### config.mk
export PLATFORM = asap7
export DESIGN_NAME = mul_rem_seq_flat
export DESIGN_NICKNAME = d
export VERILOG_FILES = /design/src/rtl/mul_rem_pkg.sv /design/src/rtl/mul_rem_seq_if.sv /design/src/rtl/mul_rem_step.sv /design/src/rtl/mul_rem_seq.sv /design/src/flat_wrapper.sv
export SDC_FILE = /design/constraint.sdc
export NUM_CORES = 1
export LEC_CHECK = 0
export BUFFER_PORTS_ARGS = -buffer_cell BUFx2_ASAP7_75t_R
export CORE_MARGIN = 1
export CORE_UTILIZATION = 50
export CORNER = TC
export CTS_BUF_LIST = BUFx2_ASAP7_75t_R
export CTS_CLUSTER_DIAMETER = 5
export DETAILED_ROUTE_END_ITERATION = 12
export GPL_ROUTABILITY_DRIVEN = 0
export PLACE_DENSITY = 0.73
export SLEW_MARGIN = 40
export SYNTH_ARGS = -nofsm -noshare
export SYNTH_HDL_FRONTEND = slang
export SYNTH_SLANG_ARGS = --single-unit
### constraint.sdc
# times in ps, capacitances in fF
create_clock -name clk -period 360 [get_ports clk]
set_input_delay 18 -clock clk [delete_from_list [all_inputs] [get_ports clk]]
set_output_delay 18 -clock clk [all_outputs]
set_load 1 [all_outputs]
### src/rtl/mul_rem_pkg.sv
// rtl/mul_rem_pkg.sv - shared widths, state encoding and helpers for the multiply/remainder path
package mul_rem_pkg;

   localparam int DEF_WIDTH = 8;
   localparam int DEF_REM_W = 4;

   typedef enum logic {
      IDLE = 1'b0,
      RUN  = 1'b1
   } state_t;

   // Counter must hold the value WIDTH itself, not just WIDTH-1.
   function automatic int cnt_width(input int w);
      return $clog2(w + 1);
   endfunction

endpackage

### src/rtl/mul_rem_seq_if.sv
// rtl/mul_rem_seq_if.sv - operand/result bundle between a requester and mul_rem_seq
interface mul_rem_seq_if
   import mul_rem_pkg::*;
#(
   parameter int WIDTH = DEF_WIDTH,
   parameter int REM_W = DEF_REM_W
);
   logic                 start;
   logic [WIDTH-1:0]     dvs;
   logic [WIDTH-1:0]     quo;
   logic [REM_W-1:0]     rem;
   logic                 busy;
   logic                 done;
   logic [2*WIDTH-1:0]   prod;

   modport master (
      output start, dvs, quo, rem,
      input  busy, done, prod
   );

   modport slave (
      input  start, dvs, quo, rem,
      output busy, done, prod
   );
endinterface

### src/rtl/mul_rem_step.sv
// rtl/mul_rem_step.sv - one shift-add iteration: conditional add, then shift both operands
module mul_rem_step #(
   parameter int WIDTH = 8
) (
   input  logic [2*WIDTH-1:0] acc,
   input  logic [2*WIDTH-1:0] mcand,
   input  logic [WIDTH-1:0]   mplr,
   output logic [2*WIDTH-1:0] acc_nxt,
   output logic [2*WIDTH-1:0] mcand_nxt,
   output logic [WIDTH-1:0]   mplr_nxt
);
   always_comb begin
      acc_nxt   = mplr[0] ? (acc + mcand) : acc;
      mcand_nxt = mcand << 1;
      mplr_nxt  = mplr >> 1;
   end
endmodule

### src/rtl/mul_rem_seq.sv
// rtl/mul_rem_seq.sv - sequential prod = dvs * quo + rem, one multiplier bit per clock
module mul_rem_seq
   import mul_rem_pkg::*;
#(
   parameter int WIDTH = DEF_WIDTH,
   parameter int REM_W = DEF_REM_W
) (
   input logic          clk,
   input logic          rst,
   mul_rem_seq_if.slave bus
);
   localparam int CW = cnt_width(WIDTH);

   state_t               state_q, state_d;
   logic [2*WIDTH-1:0]   acc_q, acc_d;
   logic [2*WIDTH-1:0]   mcand_q, mcand_d;
   logic [WIDTH-1:0]     mplr_q, mplr_d;
   logic [CW-1:0]        cnt_q, cnt_d;
   logic [2*WIDTH-1:0]   prod_q, prod_d;
   logic                 done_q, done_d;

   logic [2*WIDTH-1:0]   step_acc, step_mcand;
   logic [WIDTH-1:0]     step_mplr;

   mul_rem_step #(.WIDTH(WIDTH)) u_step (
      .acc       (acc_q),
      .mcand     (mcand_q),
      .mplr      (mplr_q),
      .acc_nxt   (step_acc),
      .mcand_nxt (step_mcand),
      .mplr_nxt  (step_mplr)
   );

   always_ff @(posedge clk or posedge rst) begin
      if (rst) begin
         state_q <= IDLE;
         acc_q   <= '0;
         mcand_q <= '0;
         mplr_q  <= '0;
         cnt_q   <= '0;
         prod_q  <= '0;
         done_q  <= 1'b0;
      end else begin
         state_q <= state_d;
         acc_q   <= acc_d;
         mcand_q <= mcand_d;
         mplr_q  <= mplr_d;
         cnt_q   <= cnt_d;
         prod_q  <= prod_d;
         done_q  <= done_d;
      end
   end

   always_comb begin
      state_d = state_q;
      acc_d   = acc_q;
      mcand_d = mcand_q;
      mplr_d  = mplr_q;
      cnt_d   = cnt_q;
      prod_d  = prod_q;
      done_d  = 1'b0;
      case (state_q)
         IDLE: begin
            if (bus.start) begin
               acc_d   = {{(2*WIDTH-REM_W){1'b0}}, bus.rem};
               mcand_d = {{WIDTH{1'b0}}, bus.dvs};
               mplr_d  = bus.quo;
               cnt_d   = CW'(WIDTH);
               state_d = RUN;
            end
         end
         RUN: begin
            acc_d   = step_acc;
            mcand_d = step_mcand;
            mplr_d  = step_mplr;
            cnt_d   = cnt_q - CW'(1);
            // The last iteration's add lands directly in prod, not a cycle later.
            if (cnt_q == CW'(1)) begin
               prod_d  = step_acc;
               done_d  = 1'b1;
               state_d = IDLE;
            end
         end
         default: state_d = IDLE;
      endcase
   end

   assign bus.busy = (state_q == RUN);
   assign bus.done = done_q;
   assign bus.prod = prod_q;
endmodule

### src/flat_wrapper.sv
// flat-port wrapper written by rule: the top's interface ports become plain ports
module mul_rem_seq_flat import mul_rem_pkg::*;
#(
   parameter int WIDTH = DEF_WIDTH,
   parameter int REM_W = DEF_REM_W
)
  (clk, rst, bus_start, bus_dvs, bus_quo, bus_rem, bus_busy, bus_done, bus_prod);
  mul_rem_seq_if #(.WIDTH(WIDTH), .REM_W(REM_W)) bus_i ();
  input logic clk;
  input logic rst;
  input wire logic [$bits(bus_i.start)-1:0] bus_start;
  input wire logic [$bits(bus_i.dvs)-1:0] bus_dvs;
  input wire logic [$bits(bus_i.quo)-1:0] bus_quo;
  input wire logic [$bits(bus_i.rem)-1:0] bus_rem;
  output wire logic [$bits(bus_i.busy)-1:0] bus_busy;
  output wire logic [$bits(bus_i.done)-1:0] bus_done;
  output wire logic [$bits(bus_i.prod)-1:0] bus_prod;
  assign bus_i.start = bus_start;
  assign bus_i.dvs = bus_dvs;
  assign bus_i.quo = bus_quo;
  assign bus_i.rem = bus_rem;
  assign bus_busy = bus_i.busy;
  assign bus_done = bus_i.done;
  assign bus_prod = bus_i.prod;
  mul_rem_seq #(.WIDTH(WIDTH), .REM_W(REM_W)) u_core (.clk(clk), .rst(rst), .bus(bus_i));
endmodule
# Yosys cells after proc, flatten, opt, wreduce, memory -nomap -nowiden
# Index checks and enable logic that the tools add are counted.
# W data, S select, Z words.
op_classes:
  addsub: 2
  eq_ne: 2
  reduce_logical: 1
  div: 0
  mul: 0
  n_shift: 0
  bitwise_logic: 1
  order_cmp: 0
  n_mux: 14
ops:
  columns: ["operator", "count"]
  rows:
  - ["$pmux W16 S2", 2]
  - ["$mux W16", 3]
  - ["$add A16 B16 Y16", 1]
  - ["$pmux W8 S2", 1]
  - ["$mux W8", 1]
  - ["$pmux W4 S2", 1]
  - ["$eq A4 B1 Y1 const B", 1]
  - ["$mux W1", 4]
  - ["$mux W4", 1]
  - ["$sub A4 B1 Y4 const B", 1]
  - ["$ne A2 B2 Y1 const B", 1]
  - ["$pmux W1 S2", 1]
  - ["$reduce_and A2 Y1", 1]
  - ["$not A1 Y1", 1]
totals:
  latchBits: 0
  ff_bits: 62
  memories: 0
  mem_bits_ro: 0
  ramBits: 0

# Logic depth before layout (Yosys ltp)
# Gate-level depths: netlist of the first run.
logic_depth:
  depth_word: 3
  ltp_mapped: 9
  ltp_nobuf: 9

# Cells and area by module
# From an unflattened synthesis of the first run, not the netlist that was laid out.
hier_totals:
  hier_cells: 507
  area_unflattened_um2: 64.400
modules_own_cells:
  columns: ["module", "cells_per_inst", "area_per_inst_um2", "seq_area_each_um2", "n_inst"]
  rows:
  - ["mul_rem_seq", 328, 45.052, 23.503, 1]
  - ["mul_rem_step", 179, 19.348, 0.000, 1]

# Least setup slack after synthesis of the first run
# OpenSTA, ideal clock, no wires.
synth_timing:
  path_kind: "register to register"
  startpoint: "register u_core.mcand_q[0]"
  endpoint: "register u_core.prod_q[14], in the netlist u_core.bus.prod[14]"
  period_less_slack_ps: 387.4
  stages_incl_launch_ff: 10
  setup_time_ps: 28.5
  path_slack_ps: -27.4
  arrival_ps: 358.9
  path_cell_list: "DFFASRHQNx1 > NOR2x1 > FAx1 > MAJx2 > OA211x2 > OR4x1 > OA211x2 > OR5x1 > AND4x1 > AOI22x1"
synth_between:
  elab_chain_len: 2
synth_rtl:
  columns: ["element", "line_no", "source"]
  rows:
  - ["start, declared", "mul_rem_seq.sv:16", "logic [2*WIDTH-1:0] mcand_q, mcand_d;"]
  - ["start signal, assigned", "mul_rem_seq.sv:46", "mcand_q <= mcand_d;"]
  - ["$add A16 B16 Y16", "mul_rem_step.sv:13", "acc_nxt = mplr[0] ? (acc + mcand) : acc;"]
  - ["$mux W16", "mul_rem_step.sv:13", null]
  - ["end signal, assigned", "mul_rem_seq.sv:49", "prod_q <= prod_d;"]
  - ["end, declared", "mul_rem_seq.sv:19", "logic [2*WIDTH-1:0] prod_q, prod_d;"]
# No other way between the ends.
# A chain may end at the register's enable or synchronous reset.

# Worst setup path after layout of the first run
layout_timing:
  startpoint: "register u_core.mcand_q[0]"
  endpoint: "register u_core.acc_q[10]"
layout_between:
  elab_chain_len: 3
layout_rtl:
  columns: ["element", "line_no", "source"]
  rows:
  - ["$add A16 B16 Y16", "mul_rem_step.sv:13", null]
  - ["$mux W16", "mul_rem_step.sv:13", null]
  - ["$pmux W16 S2", "mul_rem_seq.sv:62", "case (state_q)"]
  - ["end signal, assigned", "mul_rem_seq.sv:37", "acc_q <= '0;"]
  - ["end signal, assigned", "mul_rem_seq.sv:45", "acc_q <= acc_d;"]
  - ["end, declared", "mul_rem_seq.sv:15", "logic [2*WIDTH-1:0] acc_q, acc_d;"]
# No other way between the ends.

==> results.md, run 1 <==
* Slew of the pin with the lowest slew margin at between 150 and 200 ps
* Violations in the final reports: negative setup slack
* Synth cell count leaders: 62 x DFFASRHQNx1, 47 x INVx1, 34 x NAND2x1, 32 x AND2x2
* Path category of the worst min-delay check: in -> reg
* Antenna-violating nets left at 0
* Clock tree from TritonCTS: built
* Synthesized area per cell at 0.140 um2
* Count of mapped cells out of synthesis at 434
* Startpoint type of the worst setup path: flop
* Drt pass-1 iters at 4
* Worst vdd ir at 0.00883 V
* Synthesized area at 60.7 um2
* Post-layout worst setup margin at -7.56 ps
* Starting density of the core at 0.512
* Finished Cell Area at about 72 um2
* Post-synthesis sequential area ratio at 0.388
* Depth of the CTS H-tree at 3
* Multi-input logic area at 32.3 um2
* Total DRC errors in the routed layout at 0
* Worst Setup Slack post-DPL at -16.1 ps
* Headroom to the max-slew limit at 0.523
* Final Hold Violating Endpoints at 0
* Combined flip-flop and latch cell area at about 24 um2
* Number of sinks handled by clock tree synthesis at 62
* Num CTS Buffers at 9
* Die area at between 150 and 200 um2
* Clock Root Buffer: BUFx2
* DIE HEIGHT at 13.0 um
* Total of fill cells in the finished design at between 600 and 700
* Placed Instance Area at 68.5 um2
* Final non-filler cell total at 659
* Synth top area cells: DFFASRHQNx1 39%, OA211x2 5.4%, NAND2x1 4.9%
* Power Total at 1.60 mW
* Worst endpoint required time at approximately 410 ps
* Port-buffer cells at 40
* Async set or reset register ratio after synthesis at 1.00
* Signed area change from the synthesized netlist to the final layout at 19.3%
* Number of slew-limit violations in the final report at 0
* Width of the die at 13.0 um
* Post-Route Skew at 6.06 ps
* Fin crit period at approximately 370 ps
* Flip-flop and latch count after synthesis at 62
* Total number of nets in the final design at 598
* HPWL after detailed placement at approximately 800 um
* Final cycle utilization of the critical path at 1.02
* Count of routing violations after the opening detailed-route iteration at 110
* Ratio of routed vias to standard cells at 6.59
* Highest Clock Rate at about 2.7 GHz
* Share of post-route cells with drive strength above 1 at 0.427
* Total detailed-routing wirelength at around 1100 um
* DR vias at 4346
* DP Cell Count at 612
* Run status: complete, but fails checks
* Power density over the cells at 22200 nW/um2
* Final count of negative-setup-slack endpoints at 5
* Pleak at 50.2 nW
* Total global routing track utilization at 0.0857
* Insertion delay to the later sink of the worst-skew pair at about 65 ps
* Core region area at 118 um2
* Total grt overflow at 0
* Arr. time, crit path at 413 ps
* Number of max-capacitance violations reported at 0
* Number of standard-cell rows in the floorplan at 40
* First-pass GRT wire length at roughly 1800 um
* Worst setup path class: reg -> reg
* Total negative slack at -21.6 ps
* Max clock buf depth at 2
* Routed wire per std cell at between 1.5 and 2 um
* Setup repair after global routing missed its margin: yes
* Min Hold Slack at ~5.3 ps
* Kind of capture point of the worst setup path: flop
* Post-route core utilization at 0.611
* Vias in the first global route at 3998
* Count of antenna diodes in the layout at 0
* Library cell occupying the most area in the post-synthesis netlist: DFFASRHQNx1
* Max FO, Critical Path at 3
* Count of cell types in the netlist at 39
* Most common cell in the netlist: DFFASRHQNx1
* Post-synth top flop: DFFASRHQNx1
* Total number of yosys warnings at 1
* Ports at 41
* Area share of the largest cell type after synthesis at 0.387
* Largest net degree at the start of global routing at 63
* Clock slew at reported path FFs at 34 ps
-- where the power goes --
group | total, mW | switching, mW | internal [mW]
logic | 1.05 | 0.483 | 0.569
clock network | 0.108 | 0.0755 | 0.0327
registers | 0.443 | 0.103 | 0.340
-- sequential cells by signal, indices dropped and copies added (netlist names) --
register and flops:
u_core.acc_q 16, u_core.bus.prod 16, u_core.cnt_q 4, u_core.mcand_q 16
u_core.mplr_q 8, u_core.bus.done 1, u_core.bus.busy 1
-- cell usage in the layout (no fill, tap or decap), drive strengths merged, types with 5 or more instances in the layout --
| master | n |
|---|---|
| AND2 | 32 |
| AND3 | 15 |
| AND4 | 5 |
| AO21 | 28 |
| AOI21 | 15 |
| BUF | 111 |
| DFFASRHQN | 62 |
| INV | 53 |
| MAJ | 10 |
| NAND2 | 34 |
| NOR2 | 8 |
| OA21 | 11 |
| OA211 | 28 |
| OAI21 | 14 |
| OR2 | 10 |
| OR3 | 16 |
| OR4 | 5 |
| TIEHI | 62 |
| XNOR2 | 20 |
| XOR2 | 15 |
-- logic make-up (layout without fill, tap and decap cells) --
kind of cell,Yosys count,count (layout),synth area share
AOI/OAI and AO/OA,113,113,0.215
xor gates and xnor gates,35,35,0.0935
adders and majority gates,11,11,0.0250
buffers and inverters,80,164,0.0788
DFF,62,62,0.388
other,1,62,0.000721
and+or+nand+nor,132,132,0.199
-- path summary, 6_finish.rpt --
| path | startpoint | end | slack (ps) | depth (start not counted) |
|---|---|---|---|---|
| setup reg to reg | u_core.mcand_q[0]$_DFFE_PP0P_ | u_core.acc_q[10]$_DFFE_PP0P_ | -8 | 9 |
| min in group asynchronous | rst | u_core.cnt_q[1]$_DFFE_PP0P_ | 6 | 5 |
| hold / removal | bus_dvs[4] | u_core.mcand_q[4]$_DFFE_PP0P_ | 5 | 5 |
| hold reg to reg | u_core.mplr_q[4]$_DFFE_PP0P_ | u_core.mplr_q[3]$_DFFE_PP0P_ | 50 | 1 |
| max in group asynchronous | rst | u_core.bus.prod[3]$_DFFE_PP0P_ | 286 | 6 |
| setup / recovery | u_core.mcand_q[0]$_DFFE_PP0P_ | u_core.acc_q[10]$_DFFE_PP0P_ | -8 | 9 |
-- critical path, stage by stage (launching register included) --
cell and delay (ps):
DFFASRHQNx1 69, NOR2x1 20, FAx1 26, MAJx2 35, OA211x2 34, OR4x1 33
OA211x2 41, XOR2x2 39, AO21x1 24, AO32x1 26
-- per-layer routing --
metal	global-route usage	up-vias	wire length, um
M7	0	-	0
M6	0	0	0
M5	0.0311	0	31
M4	0.0258	27	99
M3	0.168	224	552
M2	0.196	2420	430
M1	-	1675	-
-- layout make-up --
cell class / instances / share of cell area
Multi-Input combinational cell: 291 / 0.447
Sequential cell: 62 / 0.325
Timing Repair Buffer: 101 / 0.114
Tie cell: 62 / 0.0375
Tap cell: 80 / 0.0323
Inverter: 47 / 0.0288
Clock buffer: 10 / 0.0101
Clock inverter: 6 / 0.00524
-- timing repair --
action,in CTS,in global routing
pin swaps,4,3
setup buffers,1,1
hold buffers,20,7
cloned,0,0
endpoints found under the hold margin,18,20
resized for setup,0,1
endpoints found under the setup margin,6,7
No activity file was read; power rests on OpenSTA's default activity.
==> run 2: changes to the inputs <==
--- a/config.mk
+++ b/config.mk
@@ -17,4 +17,6 @@
 export SLEW_MARGIN = 40
 export SYNTH_ARGS = -nofsm -noshare
 export SYNTH_HDL_FRONTEND = slang
+export SYNTH_HIERARCHICAL = 1
+export SYNTH_MINIMUM_KEEP_SIZE = 0
 export SYNTH_SLANG_ARGS = --single-unit
==> run 2 against run 1 <==
  * Register-to-register slack improved by 8 ps
  * The run now ends clean
  * Sequential share of layout area fell by 1.4 points
  * Via count grew 7.1%
  * Flip-flop and latch count stayed put
  * Critical path type unchanged
  * Largest cell class unchanged
==> results.md, run 2 <==
* Run status: complete, no violations
* Final count of negative-setup-slack endpoints at 0
* Worst reg2reg path depth at 13
* Post-Route Skew at 5.87 ps
* Post-synth top flop: DFFASRHQNx1
* Slew of the pin with the lowest slew margin at 145 ps
* Headroom to the max-slew limit at 0.545
* Number of max-capacitance violations reported at 0
* Final Hold Violating Endpoints at 0
* Worst endpoint required time at around 420 ps
* Clock tree from TritonCTS: built
* Worst reg2reg endpoint: u_core/bus.prod[14]$_DFFE_PP0P_
* Num CTS Buffers at 9
* Post-synthesis sequential area ratio at 0.365
* Arr. time, crit path at 419 ps
* Number of slew-limit violations in the final report at 0
* Width of the die at 13.3 um
* Total negative slack at 0 ps
* Number of standard-cell rows in the floorplan at between 40 and 50
* Routed wire per std cell at 1.65 um
* Antenna-violating nets left at 0
* Reg2reg setup slack at 0.09 ps
* DR vias at 4653
* Most common cell in the netlist: INVx1
* Count of cell types in the netlist at 42
* Power density over the cells at 21900 nW/um2
* Drt pass-1 iters at 3
* Total number of yosys warnings at 34
* Vias in the first global route at 4429
* DIE HEIGHT at ~13 um
* Post-route core utilization at 0.605
* Library cell occupying the most area in the post-synthesis netlist: DFFASRHQNx1
* Total number of nets in the final design at around 660
* Total grt overflow at 0
* Fin crit period at 360 ps
* Ports at 41
* Setup repair after global routing missed its margin: yes
* Synthesized area per cell at between 0.1 and 0.15 um2
* Worst Setup Slack post-DPL at -4.41 ps
* End point of the most critical hold path: u_core/acc_q[0]$_DFFE_PP0P_
* Total detailed-routing wirelength at between 1000 and 1500 um
* Count of antenna diodes in the layout at 0
* Starting density of the core at 0.515
* Final non-filler cell total at roughly 700
* First-pass GRT wire length at slightly below 2000 um
* HPWL after detailed placement at approximately 850 um
* Number of sinks handled by clock tree synthesis at 62
* Async set or reset register ratio after synthesis at 1.00
* Largest net degree at the start of global routing at 63
* Clock slew at reported path FFs at 32 ps
* Flip-flop and latch count after synthesis at 62
* Port-buffer cells at 40
* Final cycle utilization of the critical path at 1.00
* Ratio of routed vias to standard cells at 6.45
* Path category of the worst min-delay check: in -> reg
* Core region area at approximately 120 um2
* Total global routing track utilization at 0.0845
* Startpoint type of the worst setup path: flop
* Instance count along the most critical hold path at 5
* Total DRC errors in the routed layout at 0
* Clock Root Buffer: BUFx2
* FF-to-FF Start: u_core/acc_q[0]$_DFFE_PP0P_
* Post-layout worst setup margin at between 0.09 and 0.1 ps
* Most frequent standard cell in the layout excluding fill and tap cells: BUFx2
* Die area at ~180 um2
* Synthesized area at 64.4 um2
* Highest-count cells in the layout ignoring fill and taps: 73 x BUFx2, 72 x INVx1, 67 x AO21x1, 62 x DFFASRHQNx1, 62 x TIEHIx1
* Hold Path Origin: bus_rem[0]
* Depth of the CTS H-tree at 3
* Highest Clock Rate at 2.78 GHz
* Pleak at about 54 nW
* Signed area change from the synthesized netlist to the final layout at 17.4%
* Area share of the largest cell type after synthesis at 0.365
* Max FO, Critical Path at 3
* Insertion delay to the later sink of the worst-skew pair at 65 ps
* Kind of capture point of the worst setup path: flop
* DP Cell Count at 671
* Count of mapped cells out of synthesis at 507
* Synth top area cells: DFFASRHQNx1 36%, AO21x1 9.5%, AND2x2 6.9%
* Synth cell count leaders: 83 x INVx1, 70 x AO21x1, 62 x DFFASRHQNx1, 51 x AND2x2, 36 x BUFx2
* Share of post-route cells with drive strength above 1 at 0.405
* Worst vdd ir at 0.00860 V
* Max clock buf depth at 2
* Count of routing violations after the opening detailed-route iteration at 171
* Worst setup path class: reg -> reg
## run 2: logic make-up (layout without fill, tap and decap cells)
kind of cell / after synthesis / after routing / synth area share
AND/OR/NAND/NOR: 142 / 142 / 0.204
adder cells (fa/ha/maj): 8 / 8 / 0.0174
AO/OA/AOI/OAI: 125 / 125 / 0.206
buffers and inverters: 133 / 203 / 0.119
other: 2 / 64 / 0.00136
flip-flops: 62 / 62 / 0.365
XOR/XNOR: 35 / 35 / 0.0872
## run 2: worst max path at each step
stage / from / to / slack (ps) / depth (start not counted)
final: u_core/acc_q[0]$_DFFE_PP0P_ / u_core/bus.prod[14]$_DFFE_PP0P_ / 0.09 / 13
after global routing: u_core/acc_q[0]$_DFFE_PP0P_ / u_core/bus.prod[14]$_DFFE_PP0P_ / -13 / 13
after CTS: u_core/mcand_q[0]$_DFFE_PP0P_ / u_core/bus.prod[14]$_DFFE_PP0P_ / -4 / 13
after detailed placement: u_core/mcand_q[0]$_DFFE_PP0P_ / u_core/bus.prod[6]$_DFFE_PP0P_ / -4 / 13
after global placement: u_core/mcand_q[0]$_DFFE_PP0P_ / u_core/bus.prod[6]$_DFFE_PP0P_ / 0.8 / 13
after floorplan: u_core/mcand_q[5]$_DFFE_PP0P_ / u_core/bus.prod[13]$_DFFE_PP0P_ / 1 / 11
## run 2: per-layer routing
layer | GRT usage | vias to the layer above | routed length (um)
M1 | - | 1810 | -
M2 | 0.178 | 2579 | 437
M3 | 0.178 | 224 | 622
M4 | 0.0273 | 40 | 87
M5 | 0.0301 | 0 | 40
M6 | 0 | 0 | 0
M7 | 0 | - | 0
## run 2: worst max-delay path, stage by stage, from the launching register on
cell and delay (ps):
DFFASRHQNx1 64, INVx1 15, AND2x4 22, FAx1 26, INVx1 13, OA21x2 27
OAI21x1 16, AO21x1 26, NAND2x1 16, OA211x2 38, OR3x1 34, INVx1 11
AND4x1 33, AOI21x1 11
## run 2: layout make-up
class                           count  area (um2)
Clock buffer                       10       0.729
Multi-Input combinational cell    310        33.3
Tap cell                           82        2.39
Clock inverter                      5       0.350
Timing Repair Buffer              103        8.62
Sequential cell                    62        23.5
Tie cell                           64        2.80
Fill cell                         669        49.3
Inverter                           85        3.91
## run 2: timing repair
action                                  CTS  global route
endpoints found under the setup margin    3             7
hold buffers                             13            10
setup buffers                             1             9
gates resized for setup                   2            14
endpoints found under the hold margin    13            29
pin swaps                                 2            24
## run 2: metrics by stage
step	power [mW]	hold slack, ps	instance area [um2]
global route	1.73	0.860	75.6
finish	1.66	8.51	75.6
floorplan	1.38	45.6	67.1
detailed placement	1.50	58.1	71.1
CTS	1.61	1.27	73.2
global placement	1.49	57.8	71.1
## run 2: report_power, final
group / switching [mW] / internal, mW / total, mW
Combinational: 0.551 / 0.585 / 1.14
Sequential: 0.0588 / 0.356 / 0.415
Clock: 0.0753 / 0.0326 / 0.108
==> run 3: changes to the inputs <==
--- a/config.mk
+++ b/config.mk
@@ -5,15 +5,15 @@
 export SDC_FILE = /design/constraint.sdc
 export NUM_CORES = 1
 export LEC_CHECK = 0
-export BUFFER_PORTS_ARGS = -buffer_cell BUFx2_ASAP7_75t_R
 export CORE_MARGIN = 1
-export CORE_UTILIZATION = 50
+export CORE_UTILIZATION = 59
 export CORNER = TC
 export CTS_BUF_LIST = BUFx2_ASAP7_75t_R
 export CTS_CLUSTER_DIAMETER = 5
 export DETAILED_ROUTE_END_ITERATION = 12
+export DONT_BUFFER_PORTS = 1
 export GPL_ROUTABILITY_DRIVEN = 0
-export PLACE_DENSITY = 0.73
+export PLACE_DENSITY_LB_ADDON = 0.2
 export SLEW_MARGIN = 40
 export SYNTH_ARGS = -nofsm -noshare
 export SYNTH_HDL_FRONTEND = slang
==> run 3 against run 2 <==
  * The flow now finishes with violations (negative setup slack)
  * First-iteration DRC count shrank 49%
  * Maximum frequency shrank 1.4%
  * Power shrank 3.0%
  * Non-clock buffer count shrank 36
  * Register-to-register slack got worse by 5 ps
  * Clock-buffer cell count grew 1
  * Critical path type unchanged
==> results.md, run 3 (synthesis results as in run 2) <==
* Power density over the cells at about 22000 nW/um2
* Headroom to the max-slew limit at 0.575
* Num CTS Buffers at 9
* Placed Instance Area at 67.6 um2
* Largest net degree at the start of global routing at 63
* Multi-input logic area at approximately 33 um2
* Worst endpoint required time at 415 ps
* Total number of nets in the final design at just over 600
* Setup repair after global routing missed its margin: yes
* Final Hold Violating Endpoints at 0
* Slowest cell on crit path: DFFASRHQNx1
* Routed wire per std cell at 1.70 um
* Total DRC errors in the routed layout at 0
* Depth of the CTS H-tree at 3
* DIE HEIGHT at around 12 um
* Net switching power of the design at around 0.67 mW
* Fin crit period at 365 ps
* Number of slew-limit violations in the final report at 0
* Combined flip-flop and latch cell area at approximately 24 um2
* Max clock buf depth at 2
* Total of fill cells in the finished design at 592
* DR vias at 4481
* Slew of the pin with the lowest slew margin at around 140 ps
* Ports at 41
* Max FO, Critical Path at 3
* Path category of the worst min-delay check: in -> reg
* Width of the die at approximately 12 um
* CP Cell Sequence: INVx1, AND2x2, FAx1, INVx1, OA21x2, OAI21x1, AO21x1, NAND2x1, OA211x2, OR3x1, INVx1, AND4x1, AOI21x1
* Signed area change from the synthesized netlist to the final layout at 12.8%
* Int Pwr at 0.937 mW
* Post-layout worst setup margin at -5.11 ps
* Highest Clock Rate at 2.74 GHz
* Die area at 155 um2
* Clock tree from TritonCTS: built
* Run status: complete, but fails checks
* Total detailed-routing wirelength at 1150 um
* Final count of negative-setup-slack endpoints at 2
* Ratio of routed vias to standard cells at 6.59
* Post-Route Skew at approximately 6.5 ps
* CP max stage delay at between 60 and 70 ps
* Port-buffer cells at 0
* Final cycle utilization of the critical path at 1.01
* Violations in the final reports: negative setup slack
* Post-route core utilization at 0.683
* Total global routing track utilization at 0.0961
* Clock slew at reported path FFs at approximately 32 ps
* First-pass GRT wire length at 1930 um
* Vias in the first global route at 4237
* Insertion delay to the later sink of the worst-skew pair at 62 ps
* HPWL after detailed placement at 803 um
* Number of max-capacitance violations reported at 0
* Flop pwr share at 0.260
* Antenna-violating nets left at 0
* Drt pass-1 iters at 2
* Startpoint type of the worst setup path: flop
* Pleak at 50.5 nW
* Share of power burned in combinational logic at 0.673
* Share of power burned in the clock network at 0.067
* Switching part of the total at 0.417
* Finished Cell Area at between 70 and 80 um2
* Number of standard-cell rows in the floorplan at 38
* Count of antenna diodes in the layout at 0
* Worst setup path class: reg -> reg
* Starting density of the core at 0.605
* Core region area at 106 um2
* Min Hold Slack at between 5 and 6 ps
* Arr. time, crit path at around 420 ps
* Number of sinks handled by clock tree synthesis at just over 60
* Count of routing violations after the opening detailed-route iteration at 87
* Clock Root Buffer: BUFx2
* Most frequent standard cell in the layout excluding fill and tap cells: INVx1
* Total grt overflow at 0
* Share of post-route cells with drive strength above 1 at 0.364
* Worst vdd ir at 0.00875 V
* Highest-count cells in the layout ignoring fill and taps: 74 x INVx1, 69 x AO21x1, 62 x DFFASRHQNx1, 62 x TIEHIx1, 51 x AND2x2
* Most Frequent Cell on Critical Path: INVx1
* Kind of capture point of the worst setup path: flop
run 3: cell type report:
class                   count  share of cell area
repair buffers             67              0.0811
clock buffers              11              0.0110
well taps                  76              0.0305
flip-flops and latches     62               0.323
inverters                  85              0.0534
multi-input cells         310               0.457
tie cells                  64              0.0385
clock inverters             5             0.00461
run 3: worst max-delay path: cells and delay by family, from the launching register on:
kind | cells | cell delay, ps
AOI/OAI and AO/OA | 5 | 121
and+or+nand+nor | 4 | 108
DFF | 1 | 63
buffers and inverters | 3 | 38
adders and majority gates | 1 | 27
run 3: metrics by stage:
stage          instances  setup slack, ps  power, mW  setup TNS, ps
6_report             680            -5.11       1.61          -5.66
5_1_grt              680            -18.1       1.68          -50.8
4_1_cts              664            -3.83       1.57          -3.83
3_5_place_dp         621            0.878       1.46              0
3_3_place_gp         621             2.57       1.44              0
2_1_floorplan        569             1.16       1.38              0
run 3: final timing paths:
path	start	to	slack (ps)	cells after the start
worst max-delay path	u_core/acc_q[0]$_DFFE_PP0P_	u_core/bus.prod[14]$_DFFE_PP0P_	-5	13
worst min-delay path	bus_quo[3]	u_core/mplr_q[3]$_DFFE_PP0P_	6	4
max in group asynchronous	rst	u_core/mcand_q[1]$_DFFE_PP0P_	251	7
worst max register to register	u_core/acc_q[0]$_DFFE_PP0P_	u_core/bus.prod[14]$_DFFE_PP0P_	-5	13
min in group asynchronous	rst	u_core/acc_q[15]$_DFFE_PP0P_	8	5
worst min register to register	u_core/bus.prod[14]$_DFFE_PP0P_	u_core/bus.prod[14]$_DFFE_PP0P_	56	1
run 3: per-layer routing:
layer / routed length, um / vias up / GRT usage
M7: 0 / - / 0
M6: 0 / 0 / 0
M5: 32 / 0 / 0.0291
M4: 91 / 42 / 0.0261
M3: 622 / 222 / 0.208
M2: 407 / 2478 / 0.204
M1: - / 1739 / -
run 3: timing repair:
item                       in CTS  in global routing
setup endpoints to repair       3                  8
hold endpoints to repair       86                 24
gates resized for setup         2                  9
hold buffers                   26                  8
pin swaps                       3                 14
setup buffers                   1                  6
run 3: power groups by stage:
stage	clock, mW	combinational [mW]	sequential, mW
final	0.108	1.08	0.419
after global routing	0.118	1.13	0.425
after CTS	0.110	1.04	0.417
after detailed placement	0	1.03	0.424
after floorplan	0	0.973	0.405
after global placement	0	1.02	0.422
